The PDK used here is ASAP7 with modified .lib files: the timing, capacitance and power values were changed, while the .lef, .gds and wire RC files are unchanged. All results below are for the modified .lib, and differ from what the original PDK gives.

**src/rtl/dma_desc_ctrl_if.sv**
```systemverilog
// Descriptor-write, descriptor-fetch and engine-start bus of dma_desc_ctrl.
// master = descriptor controller, slave = CPU / fetch unit / DMA engine.
interface dma_desc_ctrl_if #(
    parameter int NUM_CH = 4,
    parameter int ADDR_W = 32,
    parameter int DATA_W = 32
);
    localparam int CH_W = $clog2(NUM_CH);

    logic [CH_W-1:0]   DESC_ch;
    logic [3:0]        DESC_sel;
    logic [DATA_W-1:0] DESC_input;
    logic              DESC_write_en;
    logic              DESC_commit;

    logic              fetch_req;
    logic [CH_W-1:0]   fetch_ch;
    logic [ADDR_W-1:0] fetch_addr;

    logic              eng_valid;
    logic              eng_ready;
    logic [CH_W-1:0]   eng_ch;
    logic [ADDR_W-1:0] eng_src;
    logic [ADDR_W-1:0] eng_dst;
    logic [DATA_W-1:0] eng_len;
    logic              eng_done;

    modport master (
        input  DESC_ch, DESC_sel, DESC_input, DESC_write_en, DESC_commit,
        output fetch_req, fetch_ch, fetch_addr,
        output eng_valid, eng_ch, eng_src, eng_dst, eng_len,
        input  eng_ready, eng_done
    );

    modport slave (
        output DESC_ch, DESC_sel, DESC_input, DESC_write_en, DESC_commit,
        input  fetch_req, fetch_ch, fetch_addr,
        input  eng_valid, eng_ch, eng_src, eng_dst, eng_len,
        output eng_ready, eng_done
    );
endinterface

```
**src/rtl/dma_desc_ctrl.sv**
```systemverilog
// Multi-channel DMA descriptor controller: per-channel descriptor store, round-robin launch
// onto a single engine, chain fetch requests and sticky end-of-chain interrupts.
// Optional: define DMA_DESC_ZLEN_SKIP_EN to retire LEN==0 descriptors without launching them.
module dma_desc_ctrl #(
    parameter int NUM_CH = 4,
    parameter int ADDR_W = 32,
    parameter int DATA_W = 32
) (
    input  logic              clk,
    input  logic              rst_n,
    input  logic [NUM_CH-1:0] DMAEN,
    dma_desc_ctrl_if.master   bus,
    input  logic [NUM_CH-1:0] irq_clr,
    output logic [NUM_CH-1:0] irq_pend,
    output logic              DMA_interrupt
);
    localparam int CH_W = $clog2(NUM_CH);

    typedef enum logic [2:0] {S_IDLE, S_ARMED, S_LAUNCH, S_BUSY, S_FETCH} state_t;

    state_t                        state     [NUM_CH];
    state_t                        state_nxt [NUM_CH];
    logic [NUM_CH-1:0][ADDR_W-1:0] src, dst, nxt_desc;
    logic [NUM_CH-1:0][DATA_W-1:0] len;
    logic [NUM_CH-1:0]             eoc;
    logic [CH_W-1:0]               rr_ptr;
    logic                          eng_busy, grant, zskip;
    logic [CH_W-1:0]               grant_ch;
    logic [NUM_CH-1:0]             elig, irq_set;
    int                            idx;

    always_comb begin
        eng_busy = 1'b0;
        elig     = '0;
        for (int i = 0; i < NUM_CH; i++) begin
            if (state[i] == S_LAUNCH || state[i] == S_BUSY) eng_busy = 1'b1;
            elig[i] = (state[i] == S_ARMED) && DMAEN[i];
        end
    end

    // Single-issue engine: arbitrate only while no channel owns it.
    always_comb begin
        grant    = 1'b0;
        grant_ch = '0;
        idx      = 0;
        if (!eng_busy) begin
            for (int k = 0; k < NUM_CH; k++) begin
                idx = int'(rr_ptr) + k;
                if (idx >= NUM_CH) idx = idx - NUM_CH;
                if (!grant && elig[idx]) begin
                    grant    = 1'b1;
                    grant_ch = CH_W'(idx);
                end
            end
        end
    end

`ifdef DMA_DESC_ZLEN_SKIP_EN
    assign zskip = grant && (len[grant_ch] == '0);
`else
    assign zskip = 1'b0;
`endif

    always_ff @(posedge clk or negedge rst_n) begin
        if (!rst_n) begin
            for (int i = 0; i < NUM_CH; i++) state[i] <= S_IDLE;
        end else begin
            for (int i = 0; i < NUM_CH; i++) state[i] <= state_nxt[i];
        end
    end

    always_comb begin
        for (int i = 0; i < NUM_CH; i++) begin
            state_nxt[i] = state[i];
            case (state[i])
                S_IDLE:
                    if (bus.DESC_commit && int'(bus.DESC_ch) == i && DMAEN[i]) state_nxt[i] = S_ARMED;
                S_ARMED:
                    if (!DMAEN[i]) state_nxt[i] = S_IDLE;
                    else if (grant && grant_ch == CH_W'(i))
                        state_nxt[i] = zskip ? (eoc[i] ? S_IDLE : S_FETCH) : S_LAUNCH;
                S_LAUNCH:
                    if (bus.eng_ready) state_nxt[i] = S_BUSY;
                S_BUSY:
                    if (bus.eng_done) state_nxt[i] = (eoc[i] || !DMAEN[i]) ? S_IDLE : S_FETCH;
                S_FETCH:
                    if (!DMAEN[i]) state_nxt[i] = S_IDLE;
                    else if (bus.DESC_commit && int'(bus.DESC_ch) == i) state_nxt[i] = S_ARMED;
                default:
                    state_nxt[i] = S_IDLE;
            endcase
        end
    end

    // Descending scan so the lowest-index FETCH channel is presented.
    always_comb begin
        bus.fetch_req = 1'b0;
        bus.fetch_ch  = '0;
        irq_set       = '0;
        for (int i = NUM_CH - 1; i >= 0; i--) begin
            if (state[i] == S_FETCH) begin
                bus.fetch_req = 1'b1;
                bus.fetch_ch  = CH_W'(i);
            end
            irq_set[i] = eoc[i] && DMAEN[i] &&
                         ((state[i] == S_BUSY && bus.eng_done) || (zskip && grant_ch == CH_W'(i)));
        end
        bus.fetch_addr = nxt_desc[bus.fetch_ch];
        DMA_interrupt  = |irq_pend;
    end

    // Descriptor is locked from arm until the channel is back in IDLE or FETCH.
    always_ff @(posedge clk or negedge rst_n) begin
        if (!rst_n) begin
            src      <= '0;
            dst      <= '0;
            len      <= '0;
            nxt_desc <= '0;
            eoc      <= '0;
        end else if (bus.DESC_write_en) begin
            for (int i = 0; i < NUM_CH; i++) begin
                if (int'(bus.DESC_ch) == i && (state[i] == S_IDLE || state[i] == S_FETCH)) begin
                    case (bus.DESC_sel)
                        4'd0:    src[i]      <= bus.DESC_input[ADDR_W-1:0];
                        4'd1:    dst[i]      <= bus.DESC_input[ADDR_W-1:0];
                        4'd2:    len[i]      <= bus.DESC_input;
                        4'd3:    nxt_desc[i] <= bus.DESC_input[ADDR_W-1:0];
                        4'd4:    eoc[i]      <= bus.DESC_input[0];
                        default: ;
                    endcase
                end
            end
        end
    end

    always_ff @(posedge clk or negedge rst_n) begin
        if (!rst_n) begin
            bus.eng_valid <= 1'b0;
            bus.eng_ch    <= '0;
            bus.eng_src   <= '0;
            bus.eng_dst   <= '0;
            bus.eng_len   <= '0;
            rr_ptr        <= '0;
        end else begin
            if (bus.eng_valid && bus.eng_ready) bus.eng_valid <= 1'b0;
            if (grant) begin
                rr_ptr <= (int'(grant_ch) == NUM_CH - 1) ? '0 : grant_ch + 1'b1;
                if (!zskip) begin
                    bus.eng_valid <= 1'b1;
                    bus.eng_ch    <= grant_ch;
                    bus.eng_src   <= src[grant_ch];
                    bus.eng_dst   <= dst[grant_ch];
                    bus.eng_len   <= len[grant_ch];
                end
            end
        end
    end

    // A new end-of-chain event beats a same-cycle clear.
    always_ff @(posedge clk or negedge rst_n) begin
        if (!rst_n) irq_pend <= '0;
        else        irq_pend <= (irq_pend & ~irq_clr) | irq_set;
    end
endmodule
```
**src/flat_wrapper.sv**
```systemverilog
// flat-port wrapper written by rule: the top's interface ports become plain ports
module dma_desc_ctrl_flat 
#(
    parameter int NUM_CH = 4,
    parameter int ADDR_W = 32,
    parameter int DATA_W = 32
)
  (clk, rst_n, DMAEN, irq_clr, irq_pend, DMA_interrupt, bus_DESC_ch, bus_DESC_sel, bus_DESC_input, bus_DESC_write_en, bus_DESC_commit, bus_fetch_req, bus_fetch_ch, bus_fetch_addr, bus_eng_valid, bus_eng_ch, bus_eng_src, bus_eng_dst, bus_eng_len, bus_eng_ready, bus_eng_done);
  dma_desc_ctrl_if #(.NUM_CH(NUM_CH), .ADDR_W(ADDR_W), .DATA_W(DATA_W)) bus_i ();
  input  logic clk;
  input  logic rst_n;
  input  logic [NUM_CH-1:0] DMAEN;
  input  logic [NUM_CH-1:0] irq_clr;
  output logic [NUM_CH-1:0] irq_pend;
  output logic DMA_interrupt;
  input wire logic [$bits(bus_i.DESC_ch)-1:0] bus_DESC_ch;
  input wire logic [$bits(bus_i.DESC_sel)-1:0] bus_DESC_sel;
  input wire logic [$bits(bus_i.DESC_input)-1:0] bus_DESC_input;
  input wire logic [$bits(bus_i.DESC_write_en)-1:0] bus_DESC_write_en;
  input wire logic [$bits(bus_i.DESC_commit)-1:0] bus_DESC_commit;
  output wire logic [$bits(bus_i.fetch_req)-1:0] bus_fetch_req;
  output wire logic [$bits(bus_i.fetch_ch)-1:0] bus_fetch_ch;
  output wire logic [$bits(bus_i.fetch_addr)-1:0] bus_fetch_addr;
  output wire logic [$bits(bus_i.eng_valid)-1:0] bus_eng_valid;
  output wire logic [$bits(bus_i.eng_ch)-1:0] bus_eng_ch;
  output wire logic [$bits(bus_i.eng_src)-1:0] bus_eng_src;
  output wire logic [$bits(bus_i.eng_dst)-1:0] bus_eng_dst;
  output wire logic [$bits(bus_i.eng_len)-1:0] bus_eng_len;
  input wire logic [$bits(bus_i.eng_ready)-1:0] bus_eng_ready;
  input wire logic [$bits(bus_i.eng_done)-1:0] bus_eng_done;
  assign bus_i.DESC_ch = bus_DESC_ch;
  assign bus_i.DESC_sel = bus_DESC_sel;
  assign bus_i.DESC_input = bus_DESC_input;
  assign bus_i.DESC_write_en = bus_DESC_write_en;
  assign bus_i.DESC_commit = bus_DESC_commit;
  assign bus_fetch_req = bus_i.fetch_req;
  assign bus_fetch_ch = bus_i.fetch_ch;
  assign bus_fetch_addr = bus_i.fetch_addr;
  assign bus_eng_valid = bus_i.eng_valid;
  assign bus_eng_ch = bus_i.eng_ch;
  assign bus_eng_src = bus_i.eng_src;
  assign bus_eng_dst = bus_i.eng_dst;
  assign bus_eng_len = bus_i.eng_len;
  assign bus_i.eng_ready = bus_eng_ready;
  assign bus_i.eng_done = bus_eng_done;
  dma_desc_ctrl #(.NUM_CH(NUM_CH), .ADDR_W(ADDR_W), .DATA_W(DATA_W)) u_core (.clk(clk), .rst_n(rst_n), .DMAEN(DMAEN), .bus(bus_i), .irq_clr(irq_clr), .irq_pend(irq_pend), .DMA_interrupt(DMA_interrupt));
endmodule
```
**config.mk**
```make
export PLATFORM = asap7
export DESIGN_NAME = dma_desc_ctrl_flat
export DESIGN_NICKNAME = d
export VERILOG_FILES = /design/src/rtl/dma_desc_ctrl_if.sv /design/src/rtl/dma_desc_ctrl.sv /design/src/flat_wrapper.sv
export SDC_FILE = /design/constraint.sdc
export NUM_CORES = 1
export LEC_CHECK = 0
export ABC_AREA = 1
export BUFFER_PORTS_ARGS = -buffer_cell BUFx2_ASAP7_75t_R
export CORE_ASPECT_RATIO = 0.75
export CORE_UTILIZATION = 25
export CORNER = TC
export DETAILED_ROUTE_END_ITERATION = 10
export GPL_TIMING_DRIVEN = 0
export PLACE_DENSITY = 0.45
export SKIP_LAST_GASP = 1
export SYNTH_ARGS = -nofsm -noshare
export SYNTH_HDL_FRONTEND = slang
export SYNTH_SLANG_ARGS = --single-unit
export TC_NLDM_LIB_FILES = /design/modified/asap7sc7p5t_AO_RVT_TT_nldm_211120.lib /design/modified/asap7sc7p5t_INVBUF_RVT_TT_nldm_220122.lib /design/modified/asap7sc7p5t_OA_RVT_TT_nldm_211120.lib /design/modified/asap7sc7p5t_SIMPLE_RVT_TT_nldm_211120.lib /design/modified/asap7sc7p5t_SEQ_RVT_TT_nldm_220123.lib
```
**constraint.sdc**
```tcl
# times in ps, capacitances in fF
create_clock -name clk -period 703 [get_ports clk]
set_input_delay 35.15 -clock clk [delete_from_list [all_inputs] [get_ports clk]]
set_output_delay 35.15 -clock clk [all_outputs]
set_load 2 [all_outputs]
```
**asap7_excerpts/config.mk**
```make
# From asap7/config.mk (excerpt)
# A value set with ?= is a default, which the design's own settings replace.
export DONT_USE_CELLS          = *x1p*_ASAP7* *xp*_ASAP7*
export DONT_USE_CELLS          += SDF* ICG*
export IO_PLACER_H             ?= M4
export IO_PLACER_V             ?= M5
export PLACE_DENSITY ?= 0.60
export MIN_ROUTING_LAYER       ?= M2
export MIN_CLK_ROUTING_LAYER   ?= M4
export MAX_ROUTING_LAYER       ?= M7
```
**asap7_excerpts/tech.lef**
```lef
# From asap7/lef/asap7_tech_1x_201209.lef (excerpt)
LAYER M1
  TYPE ROUTING ;
  DIRECTION VERTICAL ;
  PITCH 0.036 ;
  WIDTH 0.018 ;
END M1
LAYER M2
  TYPE ROUTING ;
  DIRECTION HORIZONTAL ;
  WIDTH 0.018 ;
  PITCH 0.045 0.036 ;
END M2
LAYER M3
  TYPE ROUTING ;
  DIRECTION VERTICAL ;
  PITCH 0.036 ;
  WIDTH 0.018 ;
END M3
LAYER M4
  TYPE ROUTING ;
  DIRECTION HORIZONTAL ;
  PITCH 0.048 ;
  WIDTH 0.024 ;
END M4
LAYER M5
  TYPE ROUTING ;
  DIRECTION VERTICAL ;
  PITCH 0.048 ;
  WIDTH 0.024 ;
END M5
LAYER M6
  TYPE ROUTING ;
  DIRECTION HORIZONTAL ;
  PITCH 0.064 ;
  WIDTH 0.032 ;
END M6
LAYER M7
  TYPE ROUTING ;
  DIRECTION VERTICAL ;
  PITCH 0.064 ;
  WIDTH 0.032 ;
  TYPE ROUTING ;
  DIRECTION VERTICAL ;
END M7
# From asap7/lef/asap7sc7p5t_28_R_1x_220121a.lef (excerpt)
SITE asap7sc7p5t
  CLASS CORE ;
  SIZE 0.054 BY 0.270 ;
END asap7sc7p5t
```
**asap7_excerpts/setRC.tcl**
```tcl
# From asap7/setRC.tcl (excerpt)
# kohm/um and fF/um, for estimates until the routed wires are extracted.
set_layer_rc -layer M2 -resistance 4.62311E-02 -capacitance 1.84542E-01
set_layer_rc -layer M3 -resistance 3.63251E-02 -capacitance 1.53955E-01
set_layer_rc -layer M4 -resistance 2.03083E-02 -capacitance 1.89434E-01
set_layer_rc -layer M5 -resistance 1.93005E-02 -capacitance 1.71593E-01
set_layer_rc -layer M6 -resistance 1.18619E-02 -capacitance 1.76146E-01
set_layer_rc -layer M7 -resistance 1.25311E-02 -capacitance 1.47030E-01
set_wire_rc -signal -resistance 3.23151E-02 -capacitance 1.73323E-01
set_wire_rc -clock -resistance 5.13971E-02 -capacitance 1.44549E-01
```
**asap7_excerpts/modified/cells.lib**
```liberty
/* Modified .lib (not the original ASAP7 values) */
/* Excerpt of the modified library that the flow read. It holds, for a selection of cell families,
   the type with the most total area after synthesis of the first run. It also covers part of the
   worst setup path after synthesis of the first run. Some of that path's arcs have their delay
   table, with only the index points near the path's slews and loads. Further tables are examples,
   with their first few index points only. Units and nominal conditions, the same in each file, are
   given once. Other cells, attributes and tables are omitted. */
/* /design/modified/asap7sc7p5t_AO_RVT_TT_nldm_211120.lib (modified) */
library (asap7sc7p5t_AO_RVT_TT_nldm_211120) {
  delay_model : table_lookup;
  capacitive_load_unit (1,ff);
  leakage_power_unit : "1pW";
  time_unit : "1ps";
  voltage_unit : "1V";
  nom_voltage : 0.7;
  lu_table_template (delay_template_7x7_x1) {
    variable_1 : input_net_transition;
    variable_2 : total_output_net_capacitance;
  }
  power_lut_template (power_template_7x7_x1) {
    variable_1 : input_transition_time;
    variable_2 : total_output_net_capacitance;
  }
  cell (AOI21x1_ASAP7_75t_R) {
    area : 0.11664;
    leakage_power () {
      value : 67.2883;
    }
    pin (Y) {
      direction : output;
      function : "(!A1 * !B) + (!A2 * !B)";
      timing () {
        related_pin : "A1";
        timing_sense : negative_unate;
        timing_type : combinational;
        cell_fall (delay_template_7x7_x1) {
          index_1 ("5, 10, 20");
          index_2 ("0.72, 1.44, 2.88");
          values ( \
            "5.04564, 6.38121, 8.99634", \
            "6.04462, 7.35796, 9.99023", \
            "7.7531, 9.37207, 12.109" \
          );
        }
      }
      internal_power () {
        related_pin : "B";
        when : "(!A1 * !A2)";
        rise_power (power_template_7x7_x1) {
          index_1 ("5, 10, 20");
          index_2 ("0.36, 0.72");
          values ( \
            "0.220682, 0.224115", \
            "0.215683, 0.219954", \
            "0.215455, 0.215402" \
          );
        }
      }
    }
    pin (A1) {
      direction : input;
      capacitance : 1.3684;
    }
    pin (A2) {
      direction : input;
      capacitance : 1.18485;
    }
    pin (B) {
      direction : input;
      capacitance : 1.39528;
    }
  }
}
/* /design/modified/asap7sc7p5t_INVBUF_RVT_TT_nldm_220122.lib (modified) */
library (asap7sc7p5t_INVBUF_RVT_TT_nldm_211120) {
  lu_table_template (delay_template_7x7_x1) {
    variable_1 : input_net_transition;
    variable_2 : total_output_net_capacitance;
  }
  cell (BUFx2_ASAP7_75t_R) {
    area : 0.0729;
    leakage_power () {
      value : 73.67;
    }
    pin (Y) {
      direction : output;
      function : "A";
    }
    pin (A) {
      direction : input;
      capacitance : 0.630449;
    }
  }
  cell (BUFx3_ASAP7_75t_R) {
    area : 0.08748;
    pin (Y) {
      direction : output;
      function : "A";
      timing () {
        related_pin : "A";
        timing_sense : positive_unate;
        timing_type : combinational;
        cell_rise (delay_template_7x7_x1) {
          index_1 ("5, 10, 20, 40");
          index_2 ("11.52, 23.04");
          values ( \
            "25.0658, 37.9787", \
            "26.5495, 39.4532", \
            "29.1994, 42.1078", \
            "33.7915, 46.6861" \
          );
        }
      }
    }
    pin (A) {
      direction : input;
      capacitance : 0.742916;
    }
  }
  cell (INVx1_ASAP7_75t_R) {
    area : 0.04374;
    leakage_power () {
      value : 34.788;
    }
    pin (Y) {
      direction : output;
      function : "!A";
      timing () {
        related_pin : "A";
        timing_sense : negative_unate;
        timing_type : combinational;
        cell_fall (delay_template_7x7_x1) {
          index_1 ("20, 40");
          index_2 ("0.72, 1.44, 2.88");
          values ( \
            "5.86154, 7.75709, 10.673", \
            "7.69602, 10.3371, 14.2583" \
          );
        }
      }
    }
    pin (A) {
      direction : input;
      capacitance : 0.607529;
    }
  }
}
/* /design/modified/asap7sc7p5t_OA_RVT_TT_nldm_211120.lib (modified) */
library (asap7sc7p5t_OA_RVT_TT_nldm_211120) {
  lu_table_template (delay_template_7x7_x1) {
    variable_1 : input_net_transition;
    variable_2 : total_output_net_capacitance;
  }
  cell (OA21x2_ASAP7_75t_R) {
    area : 0.10206;
    leakage_power () {
      value : 183.157;
    }
    pin (Y) {
      direction : output;
      function : "(A1 * B) + (A2 * B)";
      timing () {
        related_pin : "A1";
        timing_sense : positive_unate;
        timing_type : combinational;
        cell_rise (delay_template_7x7_x1) {
          index_1 ("5, 10, 20");
          index_2 ("1.44, 2.88");
          values ( \
            "18.09, 21.2529", \
            "19.3944, 22.5551", \
            "22.2334, 25.3462" \
          );
        }
      }
    }
    pin (A1) {
      direction : input;
      capacitance : 0.704449;
    }
    pin (A2) {
      direction : input;
      capacitance : 0.742812;
    }
    pin (B) {
      direction : input;
      capacitance : 0.727271;
    }
  }
}
/* /design/modified/asap7sc7p5t_SIMPLE_RVT_TT_nldm_211120.lib (modified) */
library (asap7sc7p5t_SIMPLE_RVT_TT_nldm_211120) {
  lu_table_template (delay_template_7x7_x1) {
    variable_1 : input_net_transition;
    variable_2 : total_output_net_capacitance;
  }
  power_lut_template (power_template_7x7_x1) {
    variable_1 : input_transition_time;
    variable_2 : total_output_net_capacitance;
  }
  cell (AND2x2_ASAP7_75t_R) {
    area : 0.08748;
    pin (Y) {
      direction : output;
      function : "(A * B)";
      timing () {
        related_pin : "A";
        timing_sense : positive_unate;
        timing_type : combinational;
        cell_fall (delay_template_7x7_x1) {
          index_1 ("20, 40, 80, 160");
          index_2 ("1.44, 2.88, 5.76");
          values ( \
            "16.7769, 18.8308, 22.3136", \
            "21.1597, 23.2727, 26.7898", \
            "27.7263, 29.9952, 33.6851", \
            "36.9762, 39.4874, 43.4029" \
          );
        }
      }
      timing () {
        related_pin : "B";
        timing_sense : positive_unate;
        timing_type : combinational;
        cell_rise (delay_template_7x7_x1) {
          index_1 ("5, 10, 20");
          index_2 ("1.44, 2.88, 5.76");
          values ( \
            "12.7957, 15.1798, 19.3331", \
            "13.8877, 16.2673, 20.4058", \
            "15.8995, 18.2615, 22.4123" \
          );
        }
      }
    }
    pin (A) {
      direction : input;
      capacitance : 0.492993;
    }
    pin (B) {
      direction : input;
      capacitance : 0.536848;
    }
  }
  cell (AND3x1_ASAP7_75t_R) {
    area : 0.08748;
    leakage_power () {
      value : 53.4028;
    }
    pin (Y) {
      direction : output;
      function : "(A * B * C)";
    }
    pin (A) {
      direction : input;
      capacitance : 0.60155;
    }
    pin (B) {
      direction : input;
      capacitance : 0.564075;
    }
    pin (C) {
      direction : input;
      capacitance : 0.563336;
    }
  }
  cell (NAND2x1_ASAP7_75t_R) {
    area : 0.08748;
    leakage_power () {
      value : 62.9525;
    }
    pin (Y) {
      direction : output;
      function : "(!A) + (!B)";
      timing () {
        related_pin : "A";
        timing_sense : negative_unate;
        timing_type : combinational;
        cell_rise (delay_template_7x7_x1) {
          index_1 ("5, 10, 20");
          index_2 ("0.72, 1.44, 2.88");
          values ( \
            "8.82053, 11.3401, 16.2544", \
            "10.2786, 12.8809, 17.7788", \
            "13.3881, 15.9413, 20.8999" \
          );
        }
      }
    }
    pin (A) {
      direction : input;
      capacitance : 1.109;
    }
    pin (B) {
      direction : input;
      capacitance : 1.10917;
    }
  }
  cell (NOR2x1_ASAP7_75t_R) {
    area : 0.08748;
    leakage_power () {
      value : 47.5964;
    }
    pin (Y) {
      direction : output;
      function : "(!A * !B)";
      timing () {
        related_pin : "A";
        timing_sense : negative_unate;
        timing_type : combinational;
        cell_rise (delay_template_7x7_x1) {
          index_1 ("5, 10, 20");
          index_2 ("1.44, 2.88, 5.76");
          values ( \
            "7.42002, 10.8131, 17.5495", \
            "8.35668, 11.7674, 18.5163", \
            "10.018, 13.447, 20.2128" \
          );
        }
      }
      internal_power () {
        related_pin : "B";
        rise_power (power_template_7x7_x1) {
          index_1 ("5, 10, 20");
          index_2 ("0.72, 1.44, 2.88");
          values ( \
            "0.19843, 0.202319, 0.205114", \
            "0.192139, 0.198123, 0.199783", \
            "0.18782, 0.191008, 0.194551" \
          );
        }
      }
    }
    pin (A) {
      direction : input;
      capacitance : 1.35184;
    }
    pin (B) {
      direction : input;
      capacitance : 1.37319;
    }
  }
  cell (OR3x1_ASAP7_75t_R) {
    area : 0.08748;
    leakage_power () {
      value : 59.2719;
    }
    pin (Y) {
      direction : output;
      function : "(A) + (B) + (C)";
      timing () {
        related_pin : "A";
        timing_sense : positive_unate;
        timing_type : combinational;
        cell_rise (delay_template_7x7_x1) {
          index_1 ("5, 10, 20");
          index_2 ("0.72, 1.44, 2.88");
          values ( \
            "11.8412, 14.5648, 19.7408", \
            "13.3326, 16.0511, 21.2352", \
            "15.8913, 18.6164, 23.8063" \
          );
        }
      }
    }
    pin (A) {
      direction : input;
      capacitance : 0.550103;
    }
    pin (B) {
      direction : input;
      capacitance : 0.514348;
    }
    pin (C) {
      direction : input;
      capacitance : 0.514614;
    }
  }
  cell (TIEHIx1_ASAP7_75t_R) {
    area : 0.04374;
    leakage_power () {
      value : 0.710235;
    }
    pin (H) {
      direction : output;
      function : "1";
    }
  }
  cell (XNOR2x2_ASAP7_75t_R) {
    area : 0.16038;
    leakage_power () {
      value : 222.345;
    }
    pin (Y) {
      direction : output;
      function : "(A * B) + (!A * !B)";
      timing () {
        related_pin : "A";
        timing_sense : positive_unate;
        timing_type : combinational;
        when : "B";
        cell_rise (delay_template_7x7_x1) {
          index_1 ("5, 10, 20");
          index_2 ("1.44, 2.88, 5.76");
          values ( \
            "19.2159, 22.4589, 28.0281", \
            "20.2291, 23.4716, 29.0419", \
            "22.2018, 25.4336, 30.9832" \
          );
        }
      }
    }
    pin (A) {
      direction : input;
      capacitance : 1.10883;
    }
    pin (B) {
      direction : input;
      capacitance : 1.072;
    }
  }
}
/* /design/modified/asap7sc7p5t_SEQ_RVT_TT_nldm_220123.lib (modified) */
library (asap7sc7p5t_SEQ_RVT_TT_nldm_220123) {
  lu_table_template (delay_template_7x7) {
    variable_1 : input_net_transition;
    variable_2 : total_output_net_capacitance;
  }
  power_lut_template (passive_power_template_7x1) {
    variable_1 : input_transition_time;
  }
  cell (DFFASRHQNx1_ASAP7_75t_R) {
    area : 0.37908;
    leakage_power () {
      value : 230.844;
    }
    pin (QN) {
      direction : output;
      function : "IQN";
      timing () {
        related_pin : "CLK";
        timing_sense : non_unate;
        timing_type : rising_edge;
        cell_fall (delay_template_7x7) {
          index_1 ("5, 10");
          index_2 ("1.44, 2.88, 5.76");
          values ( \
            "61.0397, 70.5769, 84.6776", \
            "62.8508, 72.3927, 86.4932" \
          );
        }
      }
    }
    pin (CLK) {
      direction : input;
      capacitance : 0.532334;
      internal_power () {
        when : "(!D * !RESETN * !SETN * !QN)";
        rise_power (passive_power_template_7x1) {
          index_1 ("5, 10");
          values ( \
            "0.365809, 0.361828" \
          );
        }
      }
    }
    pin (D) {
      direction : input;
      capacitance : 0.645931;
    }
    pin (RESETN) {
      direction : input;
      capacitance : 0.850758;
    }
    pin (SETN) {
      direction : input;
      capacitance : 1.24137;
    }
    ff (IQN,IQNN) {
      clear : "!SETN";
      clocked_on : "CLK";
      next_state : "!D";
      preset : "!RESETN";
    }
  }
}
```
(results with the modified .lib)
# Cells and area after synthesis of the first run, for the excerpt's cell types
[synth_cell_usage]
columns = ["lib_cell", "count", "area_um2"]
rows = [
  ["DFFASRHQNx1", 633, 239.958],
  ["AOI21x1", 449, 52.371],
  ["NOR2x1", 419, 36.654],
  ["AND3x1", 308, 26.944],
  ["INVx1", 531, 23.226],
  ["BUFx2", 229, 16.694],
  ["OA21x2", 104, 10.614],
  ["NAND2x1", 105, 9.185],
  ["AND2x2", 93, 8.136],
  ["BUFx3", 33, 2.887],
  ["OR3x1", 9, 0.787],
  ["XNOR2x2", 1, 0.160],
  ["TIEHIx1", 1, 0.044],
  ["other types (17)", 568, 51.438],
  ["all cells", 3483, 479.099],
]

# Slew, load and delay along the worst setup path after synthesis of the first run
# Ideal clock, no wire load.
[synth_launch]
path_type = "flip-flop to flip-flop"
launch_clock_arrival_ps = 0.0
[synth_path_arcs]
columns = ["lib_cell", "arc", "edge_in_out", "input_transition_ps", "load_fF", "cell_delay_ps", "t_out_ps"]
rows = [
  ["DFFASRHQNx1", "CLK -> QN", "rise -> fall", 0.0, 4.97, 79.0, 79.0],
  ["AND2x2", "A -> Y", "fall -> fall", 54.0, 5.58, 29.0, 108.0],
  ["AOI21x1", "A1 -> Y", "fall -> rise", 16.0, 3.03, 13.8, 121.7],
  ["NOR2x1", "B -> Y", "rise -> fall", 21.6, 2.72, 11.9, 133.6],
  ["NOR2x1", "A -> Y", "fall -> rise", 15.3, 3.96, 15.2, 148.8],
  ["INVx1", "A -> Y", "rise -> fall", 23.1, 1.37, 8.0, 156.8],
  ["NOR2x1", "B -> Y", "fall -> rise", 8.6, 0.54, 5.1, 161.9],
  ["AND2x2", "B -> Y", "rise -> rise", 6.1, 1.30, 12.8, 174.7],
  ["NOR2x1", "A -> Y", "rise -> fall", 7.4, 3.37, 11.1, 185.8],
  ["NOR2x2", "B -> Y", "fall -> rise", 16.8, 4.54, 11.0, 196.8],
  ["BUFx6f", "A -> Y", "rise -> rise", 15.3, 7.20, 18.2, 215.0],
  ["BUFx6f", "A -> Y", "rise -> rise", 12.5, 7.76, 17.8, 232.7],
  ["BUFx3", "A -> Y", "rise -> rise", 13.2, 13.73, 29.9, 262.6],
  ["NOR2x1", "B -> Y", "rise -> fall", 37.0, 0.61, 8.5, 271.1],
  ["INVx1", "A -> Y", "fall -> rise", 8.3, 1.35, 6.2, 277.2],
  ["AOI21x1", "A1 -> Y", "rise -> fall", 8.5, 1.37, 6.9, 284.2],
  ["AOI21x1", "A1 -> Y", "fall -> rise", 14.0, 0.65, 7.3, 291.4],
]
[synth_capture]
arrival_ps = 291.4
required_time_ps = 683.2
setup_slack_ps = 391.8

(results with the modified .lib)
==> results of run 1 <==
==> critical path, delay by kind of cell (launching register included) <==
kind	cells	cell delay (ps)
AOI/OAI and AO/OA	3	45
and+or+nand+nor	2	41
DFF	1	91
buffers and inverters	5	140
==> sequential cells by signal, indices dropped and copies added (netlist names) <==
signal / cells
u_core.len: 128
u_core.state: 12
u_core.rr_ptr: 2
u_core.bus.eng_src: 32
u_core.irq_pend: 4
u_core.bus.eng_valid: 1
u_core.bus.eng_len: 32
u_core.bus.eng_ch: 2
u_core.dst: 128
u_core.src: 128
u_core.nxt_desc: 128
u_core.bus.eng_dst: 32
u_core.eoc: 4
==> worst paths after layout <==
path	to	slack, ps	cells past startpoint	from
min	u_core.dst[89]	10	4	bus_DESC_input[25]
max reg2reg	u_core.bus.eng_len[29]	277	14	u_core.state[10]
max	bus_fetch_addr[21]	258	10	u_core.state[4]
min in group asynchronous	u_core.nxt_desc[100]	13	5	rst_n
min reg2reg	u_core.bus.eng_dst[2]	51	3	u_core.dst[66]
max in group asynchronous	u_core.dst[25]	415	8	rst_n
==> synthesized netlist by cell type <==
master       count
BUFx2          229
NOR2x1         419
NOR3x1           6
BUFx5            1
BUFx4            1
NOR2x2           2
INVx2            2
BUFx6f           4
XNOR2x2          1
OA211x2          4
INVx1          531
AND2x2          93
AND5x1           3
AND3x1         308
NAND2x1        105
BUFx3           33
AO21x1         523
DFFASRHQNx1    633
AOI211x1         3
BUFx4f           2
OA21x2         104
INVx3            1
OR3x1            9
AND4x1           5
TIEHIx1          1
AOI21x1        449
OR4x1            5
OAI21x1          1
OA22x2           3
AOI22x1          2
==> cells in the final DEF, fill, tap and decap left out, types with 5 or more instances in the layout <==
master and n:
BUFx3 33, BUFx8 6, INVx1 533, AND3x1 308
AND2x2 93, AO21x1 523, OA21x2 104, OR4x1 5
DFFASRHQNx1 633, NOR2x1 419, AND4x1 5, NAND2x1 105
OR3x1 9, NOR3x1 6, AOI21x1 449, BUFx2 546
BUFx24 38, INVx3 7, BUFx16f 10, TIEHIx1 633
==> metrics by stage <==
| step | TNS [ps] | area [um2] | worst slack (ps) | instances |
|---|---|---|---|---|
| after floorplan | 0 | 506.7 | 391.8 | 4115 |
| after global placement | -327863 | 532.8 | -656.7 | 4726 |
| after detailed placement | 0 | 536.0 | 281.1 | 4733 |
| after CTS | 0 | 565.5 | 238.3 | 4927 |
| after global routing | 0 | 565.5 | 234.9 | 4927 |
| final | 0 | 565.5 | 257.9 | 4927 |
==> power by group <==
| part | switching [uW] | total, uW | internal [uW] |
|---|---|---|---|
| logic | 1380 | 2040 | 662 |
| clock network | 467 | 1030 | 567 |
| registers | 167 | 1960 | 1800 |
| total | 2020 | 5040 | 3020 |
==> timing repair <==
item / 4_1_cts / 5_1_grt
hold buffers: 130 / 0
endpoints found under the setup margin: 0 / 0
hold endpoints to repair: 294 / 0
==> cell families (layout without fill, tap and decap cells) <==
family | after synthesis | after routing | share of synthesized area (%)
and+or+nand+nor | 955 | 955 | 17.60
buffers and inverters | 804 | 1194 | 9.191
xor gates and xnor gates | 1 | 1 | 0.03348
AOI/OAI and AO/OA | 1089 | 1089 | 23.08
other | 1 | 633 | 0.009130
DFF | 633 | 633 | 50.09
==> final cells by class <==
cell class,count,area (um2)
Tap cell,422,12.31
Clock buffer,45,17.47
Fill cell,9024,1343
Buffer,270,20.62
Sequential cell,633,240.0
Multi-Input combinational cell,2045,195.1
Timing Repair Buffer,326,26.52
Clock inverter,19,2.449
Inverter,534,23.42
Tie cell,633,27.69
==> routing by layer <==
metal,share of wire (%),routed length [um]
M3,42,6701
M6,0,0
M2,46,7333
M7,0,0
M4,9.8,1542
M5,1.4,227
==> reports/qor.yml, run 1 <==
status: "complete, no violations"
power_uw: 5041
setup_viol: 0
place.gp.congestion: 0.5619
cp-end-kind: "primary output"
yosysTopAreaCell: "DFFASRHQNx1"
ant_nets: 0
coreArea_um2: 1909
dr.pass1.iters: 4
cp_slowest_cell: "DFFASRHQNx1"
synth_seq_area_share_pct: 50.09
tightest_slew_ps: 231.2
syn_to_final_growth_pct: 18.03
yosysWarningCount: 1
htree_num_levels: 2
hold_ws_ps: 10.29
cp_data_arrival_time_ps: 410
wl_mm: 15.80
via_per_inst: 7.279
drv_slew: 0
clk_latency_ps: 80
synth_cells: 3483
cp_max_fo: 10
grt_pass1_wl_mm: 21.76
hold_path.class: "primary input to flip-flop"
m3_usage_pct: 15.32
period_share_pct: 63.32
final_util_pct: 29.63
final_nets: 4530
crit_required_ps: 668
drt_drc_violations_left: 0
grt_overflow: 0
synth.distinct_cells: 30
p_per_area_nw_per_um2: 8915
netlist_area_um2: 479.1
clockBufferDepth: 3
p_leak_uw: 0.2800
cts_tree: "built"
crit_top_cell: "BUFx2"
hpwl_mm: 11.32
rows: 140
critPathKind: "flip-flop to primary output"
hold_viol_final: 0
clk_pin_slew_worst_paths_ps: 16
io_pins: 191
skew_ps: 10.72
grt_max_degree: 95
cts_made_buffers: 35
ys_seq_elements: 633
max_stage_delay_ps: 91
avgSynthCellArea_um2: 0.1376
m2_usage_pct: 24.65
grt_pass1_vias: 29640
slew_headroom_pct: 27.75
routedWlPerCell_um: 3.208
antenna_cells: 0
synth_area_leaders: "DFFASRHQNx1 (50%), AOI21x1 (11%), AO21x1 (9.5%), NOR2x1 (7.7%), AND3x1 (5.6%)"
die_h_um: 39.91
crit_chain: "AND3x1 -> INVx1 -> AND2x2 -> OA21x2 -> BUFx2 -> BUFx2 -> BUFx2 -> AOI21x1 -> AO21x1 -> BUFx2"
die_w_um: 52.55
layout_min_cycle_time_ps: 445.1
synth_top_area_share_pct: 50.09
initial_utilization_pct: 25.10
vias: 35860
layout-drive-gt1-share_pct: 19.27
cts_sinks: 633
die-area_um2: 2097
globalRoutem4Util_pct: 2.435
clock_tree.root_cell: "BUFx16f"
io_buffer_count: 189
timing.fmax_mhz: 2246
rsz0062_at_grt: "no"
busiest_layer: "M2"
drtIter0Drc: 701
grt_usage_pct: 8.780
ir_drop_uv: 3189
cts_setup_buffers: 0
cp-start-kind: "flip-flop"
drv_cap: 0
Note: power is estimated with default switching activity, not from simulation.
==> run 2, diff against run 1 <==
- ABC_AREA: 1 -> 0
- clock period: 703 -> 430 ps (I/O delays scaled with it)
(results with the modified .lib)
==> reports/qor.yml, run 2 <==
hold_depth: 7  # +3
synth_cells: 2913  # -16%
cts_tree: "built"
worstReg2RegStart: "u_core.state[10]"
drv_slew: 0  # unchanged
timing.fmax_mhz: 2413
synth_top_area_share_pct: 53.43  # +3.3 points
drv_cap: 0  # unchanged
rows: 135  # -3.6%
place.gp.congestion: 0.5498  # -2.2%
num-fill-cells: 8309  # -7.9%
hpwl_mm: 9.988  # -12%
power_uw: 9140  # +81%
synth.distinct_cells: 32  # +6.7%
rsz0062_at_grt: "no"
clk_pin_slew_worst_paths_ps: 19  # +3 ps
dr.pass1.iters: 4  # unchanged
tightest_slew_ps: 274.1  # +42.87 ps
antenna_cells: 0  # unchanged
placed_cells: 4077  # -14%
dpl_cell_area_um2: 503.4  # -6.1%
die-area_um2: 1972  # -6.0%
avgSynthCellArea_um2: 0.1542  # +12%
netlist_area_um2: 449.1  # -6.3%
yosysTopAreaCell: "DFFASRHQNx1"
crit_required_ps: 482  # -186 ps
status: "complete, no violations"
synth_top_flop_cell: "DFFASRHQNx1"
synthXorXnorAreaFrac_pct: 0  # -0.033 points
ff_latch_area_um2: 240.0  # unchanged
regToRegEndpoint: "u_core.bus.eng_len[7]"
ant_nets: 0  # unchanged
slew_headroom_pct: 14.36  # -13 points
ir_drop_uv: 5533  # +73%
final_cell_mix: "DFFASRHQNx1 (633), TIEHIx1 (633), BUFx2 (596), AO21x1 (559), NOR2x1 (528)"
cp-start-kind: "flip-flop"
grt_pass1_wl_mm: 19.90  # -8.6%
io_buffer_count: 187  # -1.1%
hold_viol_final: 0  # unchanged
reg2reg_depth: 10  # -4
cts_made_buffers: 34  # -2.9%
yosys.area_share.simple_pct: 17.09  # -0.51 points
layout_min_cycle_time_ps: 414.5
final_nets: 4012  # -11%
cp-end-kind: "flip-flop"
clock_tree.root_cell: "BUFx16f"
layout-drive-gt1-share_pct: 27.61  # +8.3 points
coreArea_um2: 1781  # -6.7%
yosysMostFrequentCell: "DFFASRHQNx1"
drt_drc_violations_left: 0  # unchanged
hold_end: "u_core.irq_pend[3]"
synthAdderAreaFrac_pct: 0  # unchanged
syn_to_final_growth_pct: 19.38
hold_ws_ps: 9.689  # -0.6046 ps
die_h_um: 38.71  # -3.0%
die_w_um: 50.94  # -3.1%
period_share_pct: 96.39
skew_ps: 10.94  # +0.2177 ps
setup_viol: 0  # unchanged
final_cell_area_um2: 536.2  # -5.2%
hold_path.class: "primary input to flip-flop"
p_leak_uw: 0.2705  # -3.4%
grt_overflow: 0  # unchanged
io_pins: 191  # unchanged
cp_max_fo: 10  # unchanged
yosysWarningCount: 1  # unchanged
final_cells: 4322  # -12%
clockBufferDepth: 3  # unchanged
synth_compound_area_share_pct: 23.11  # +0.028 points
p_per_area_nw_per_um2: 17050  # +91%
synth_area_leaders: "DFFASRHQNx1 (53%), AO21x1 (11%), NOR2x1 (10%), BUFx2 (3.9%), OA222x2 (3.7%)"
grt_pass1_vias: 28660  # -3.3%
fin_setup_tns_ps: 0  # unchanged
synthArstFlopShare_pct: 100.0  # unchanged
hold_start: "irq_clr[3]"
vias: 33930  # -5.4%
htree_num_levels: 2  # unchanged
clk_latency_ps: 77  # -2 ps
synth_comb_area_leader: "compound AO/OA/AOI/OAI gates"
netlist_top_cells_count: "DFFASRHQNx1 (633), AO21x1 (559), NOR2x1 (528), BUFx2 (239), INVx1 (184)"
drtIter0Drc: 1019  # +45%
grt_max_degree: 89  # -6.3%
cp_data_arrival_time_ps: 466  # +56 ps
grt_usage_pct: 8.368  # -0.41 points
ff2ff_setup_slack_ps: 16  # -261 ps
synth_seq_area_share_pct: 53.43  # +3.3 points
ys_seq_elements: 633  # unchanged
wl_mm: 14.20  # -10%
routedWlPerCell_um: 3.285  # +2.4%
via_per_inst: 7.851  # +7.9%
initial_utilization_pct: 25.21  # +0.11 points
multi_input_area_um2: 180.5  # -7.5%
critPathKind: "flip-flop to flip-flop"
cts_sinks: 633  # unchanged
## run 2: cell types whose count changed in the layout (fill, tap and decap cells not counted), moves of 109 or more
cell / change
AND3x1: -300
OA211x2: +130
INVx1: -346
AOI21x1: -444
OR2x2: +129
NOR2x1: +109
## run 2: how the worst max path moves through the flow
stage,startpoint,to,slack (ps),depth (start not counted)
finish,u_core.state[10],u_core.bus.eng_len[7],16,10
floorplan,u_core.state[10],u_core.bus.eng_len[21],88,10
CTS,u_core.state[10],u_core.bus.eng_len[6],2,11
global placement,rst_n,u_core.bus.eng_src[9],-875,1
global route,u_core.state[10],u_core.bus.eng_len[7],4,10
detailed placement,u_core.state[3],u_core.bus.eng_len[27],6,10
## run 2: kinds of logic after synthesis
kind of cell	count (synthesis)
AO/OA/AOI/OAI	956
buffers and inverters	452
flip-flops	633
AND/OR/NAND/NOR	871
other	1
## run 2: critical path, cell delays in order, from the launching register on
cell         delay (ps)
DFFASRHQNx1          74
BUFx3                28
INVx1                10
OR4x1                44
OA211x2              35
OA21x2               37
BUFx2                47
BUFx2                36
OR2x2                25
OA222x2              28
AOI22x1               9
## run 2: repair_timing
item                                    in CTS  in global routing
setup buffers                                4                  2
endpoints found under the setup margin      34                 54
gates resized for setup                     11                  2
pin swaps                                    0                  1
hold buffers                               179                  0
hold endpoints to repair                   546                  0
## run 2: area by class of cell
cell class / count / share of cell area [%]
well taps: 338 / 1.838
multi-input cells: 1827 / 33.67
flip-flops and latches: 633 / 44.76
plain buffers: 267 / 3.864
clock inverters: 17 / 0.4378
tie cells: 633 / 5.164
inverters: 185 / 1.515
clock buffers: 43 / 3.089
repair buffers: 379 / 5.664
## run 2: metal layers
layer	vias to the layer above	GRT usage, %	routed length (um)
M1	11460	-	-
M2	20470	22.50	6463
M3	1777	15.92	6519
M7	-	0	2
M5	2	1.075	268
M4	219	1.498	946
M6	2	0	0
## run 2: where the power goes
group | internal [uW] | total, uW | switching [uW]
Combinational | 1790 | 3580 | 1790
Sequential | 3440 | 3950 | 513
Clock | 876 | 1610 | 731
Total | 6110 | 9140 | 3030
## run 2: stage by stage
stage          setup slack, ps  utilization, %
6_report                 15.52           30.10
5_1_grt                  3.679           30.10
4_1_cts                  1.628           30.09
3_5_place_dp             6.447           28.26
3_3_place_gp            -875.3           28.08
2_1_floorplan            87.71               -
==> run 3, diff against run 2 <==
- clock period: 430 -> 400 ps (I/O delays scaled with it)
(results with the modified .lib)
==> reports/qor.yml, run 3 (same netlist as run 2, synthesis figures left out) <==
grt_pass1_wl_mm: 19.93  # +0.18%
coreArea_um2: 1781  # unchanged
grt_overflow: 0  # unchanged
multi_input_area_um2: 180.6  # about the same
place.gp.congestion: 0.5498  # unchanged
antenna_cells: 0  # unchanged
timing.fmax_mhz: 2423
fin_ws_ps: -12.66  # -28.18 ps
die-area_um2: 1972  # unchanged
dr.pass1.iters: 4  # unchanged
reg2reg_depth: 11  # +1
htree_num_levels: 2  # unchanged
worstReg2RegStart: "u_core.state[9]"
num-fill-cells: 8310  # +0.012%
tightest_slew_ps: 260.7  # -13.40 ps
grt_max_degree: 89  # unchanged
drv_cap: 0  # unchanged
slew_headroom_pct: 18.54  # +4.2 points
grt_pass1_vias: 28730  # +0.25%
cts_tree: "built"
cp-end-kind: "asynchronous set/reset pin"
die_w_um: 50.94  # unchanged
clk_latency_ps: 78  # about the same
layout-drive-gt1-share_pct: 27.88  # +0.27 points
period_share_pct: 103.2
violations: "setup timing"
rsz0062_at_grt: "no"
pre_cts_ws_ps: -23.55  # -30.00 ps
syn_to_final_growth_pct: 19.81
hold_path.class: "primary input to flip-flop"
hold_end: "u_core.dst[63]"
drt_drc_violations_left: 0  # unchanged
hold_depth: 5  # -2
p_per_area_nw_per_um2: 18330  # +7.5%
rows: 135  # unchanged
layout_min_cycle_time_ps: 412.7
routedWlPerCell_um: 3.285  # about the same
grt_usage_pct: 8.385  # +0.017 points
ff_latch_area_um2: 240.0  # unchanged
io_pins: 191  # unchanged
wl_mm: 14.24  # +0.26%
cp_max_fo: 87  # +77
via_per_inst: 7.833  # -0.22%
hpwl_mm: 9.988  # unchanged
power_uw: 9861  # +7.9%
regToRegEndpoint: "u_core.bus.eng_len[22]"
ant_nets: 0  # unchanged
die_h_um: 38.71  # unchanged
ff2ff_setup_slack_ps: 10  # -6 ps
cts_made_buffers: 34  # unchanged
cp-start-kind: "primary input"
setup_viol: 74  # +74
ir_drop_uv: 5942  # +7.4%
hold_start: "bus_DESC_input[31]"
final_cell_mix: "DFFASRHQNx1 (633), TIEHIx1 (633), BUFx2 (590), AO21x1 (559), NOR2x1 (528)"
clk_pin_slew_worst_paths_ps: 16  # -3 ps
io_buffer_count: 187  # unchanged
clockBufferDepth: 3  # unchanged
initial_utilization_pct: 25.21  # unchanged
vias: 33950  # +0.056%
drtIter0Drc: 988  # -3.0%
cp_data_arrival_time_ps: 509  # +42 ps
hold_viol_final: 0  # unchanged
clock_tree.root_cell: "BUFx16f"
cts_sinks: 633  # unchanged
crit_required_ps: 496  # +14 ps
p_leak_uw: 0.2730  # +0.92%
final_nets: 4024  # +0.30%
critPathKind: "primary input to asynchronous set/reset pin"
skew_ps: 9.625  # -1.316 ps
status: "finished with violations"
drv_slew: 0  # unchanged
==> run 3: power breakdown <==
group | internal, uW | leakage, uW | switching (uW)
clock network | 942 | 0.0157 | 786
logic | 1950 | 0.156 | 1940
registers | 3700 | 0.101 | 548
==> run 3: timing repair <==
action | CTS | global route
setup endpoints to repair | 119 | 71
pin swaps | 2 | 3
setup buffers | 12 | 5
gates cloned | 0 | 0
resized for setup | 31 | 7
hold buffers | 180 | 0
endpoints found under the hold margin | 589 | 0
==> run 3: cell type report <==
cell class | instances | area share (%)
Buffer | 267 | 3.999
Clock buffer | 43 | 3.078
Clock inverter | 17 | 0.4363
Inverter | 185 | 1.512
Multi-Input combinational cell | 1827 | 33.56
Sequential cell | 633 | 44.60
Tap cell | 338 | 1.832
Tie cell | 633 | 5.146
Timing Repair Buffer | 391 | 5.837
==> run 3: stage by stage <==
step / cells / area [um2] / hold slack [ps] / setup TNS [ps] / util, %
floorplan: 3545 / 476.8 / -2.221 / 0 / -
global placement: 4070 / 500.3 / 35.03 / -505895 / 28.08
detailed placement: 4077 / 503.4 / 28.89 / -655.7 / 28.26
CTS: 4329 / 537.4 / 1.837 / 0 / 30.17
global route: 4334 / 538.1 / 7.454 / 0 / 30.21
finish: 4334 / 538.1 / 8.993 / -470.7 / 30.21
==> run 3: how the worst max path moves through the flow <==
stage / from / endpoint / slack [ps]
3_5_place_dp: u_core.state[3] / u_core.bus.eng_len[27] / -24
6_report: rst_n / u_core.bus.eng_src[6] / -13
3_3_place_gp: rst_n / u_core.bus.eng_src[9] / -904
4_1_cts: u_core.state[6] / bus_fetch_addr[29] / 1
2_1_floorplan: u_core.state[10] / u_core.bus.eng_len[21] / 58
5_1_grt: u_core.state[0] / bus_fetch_addr[28] / 0.6
==> run 3: critical path, stage by stage <==
cell	delay, ps
BUFx2	11
BUFx2	13
BUFx2	14
BUFx8	17
BUFx2	79
BUFx24	56
BUFx24	53
BUFx24	49
==> run 3: per-layer routing <==
layer	wire [um]	up-vias	GRT usage, %	part of all wire [%]
M4	912	209	1.478	6.4
M7	0	-	0	0
M1	-	11480	-	-
M6	0	0	0	0
M5	269	0	1.075	1.9
M3	6537	1733	15.97	46
M2	6518	20530	22.55	46
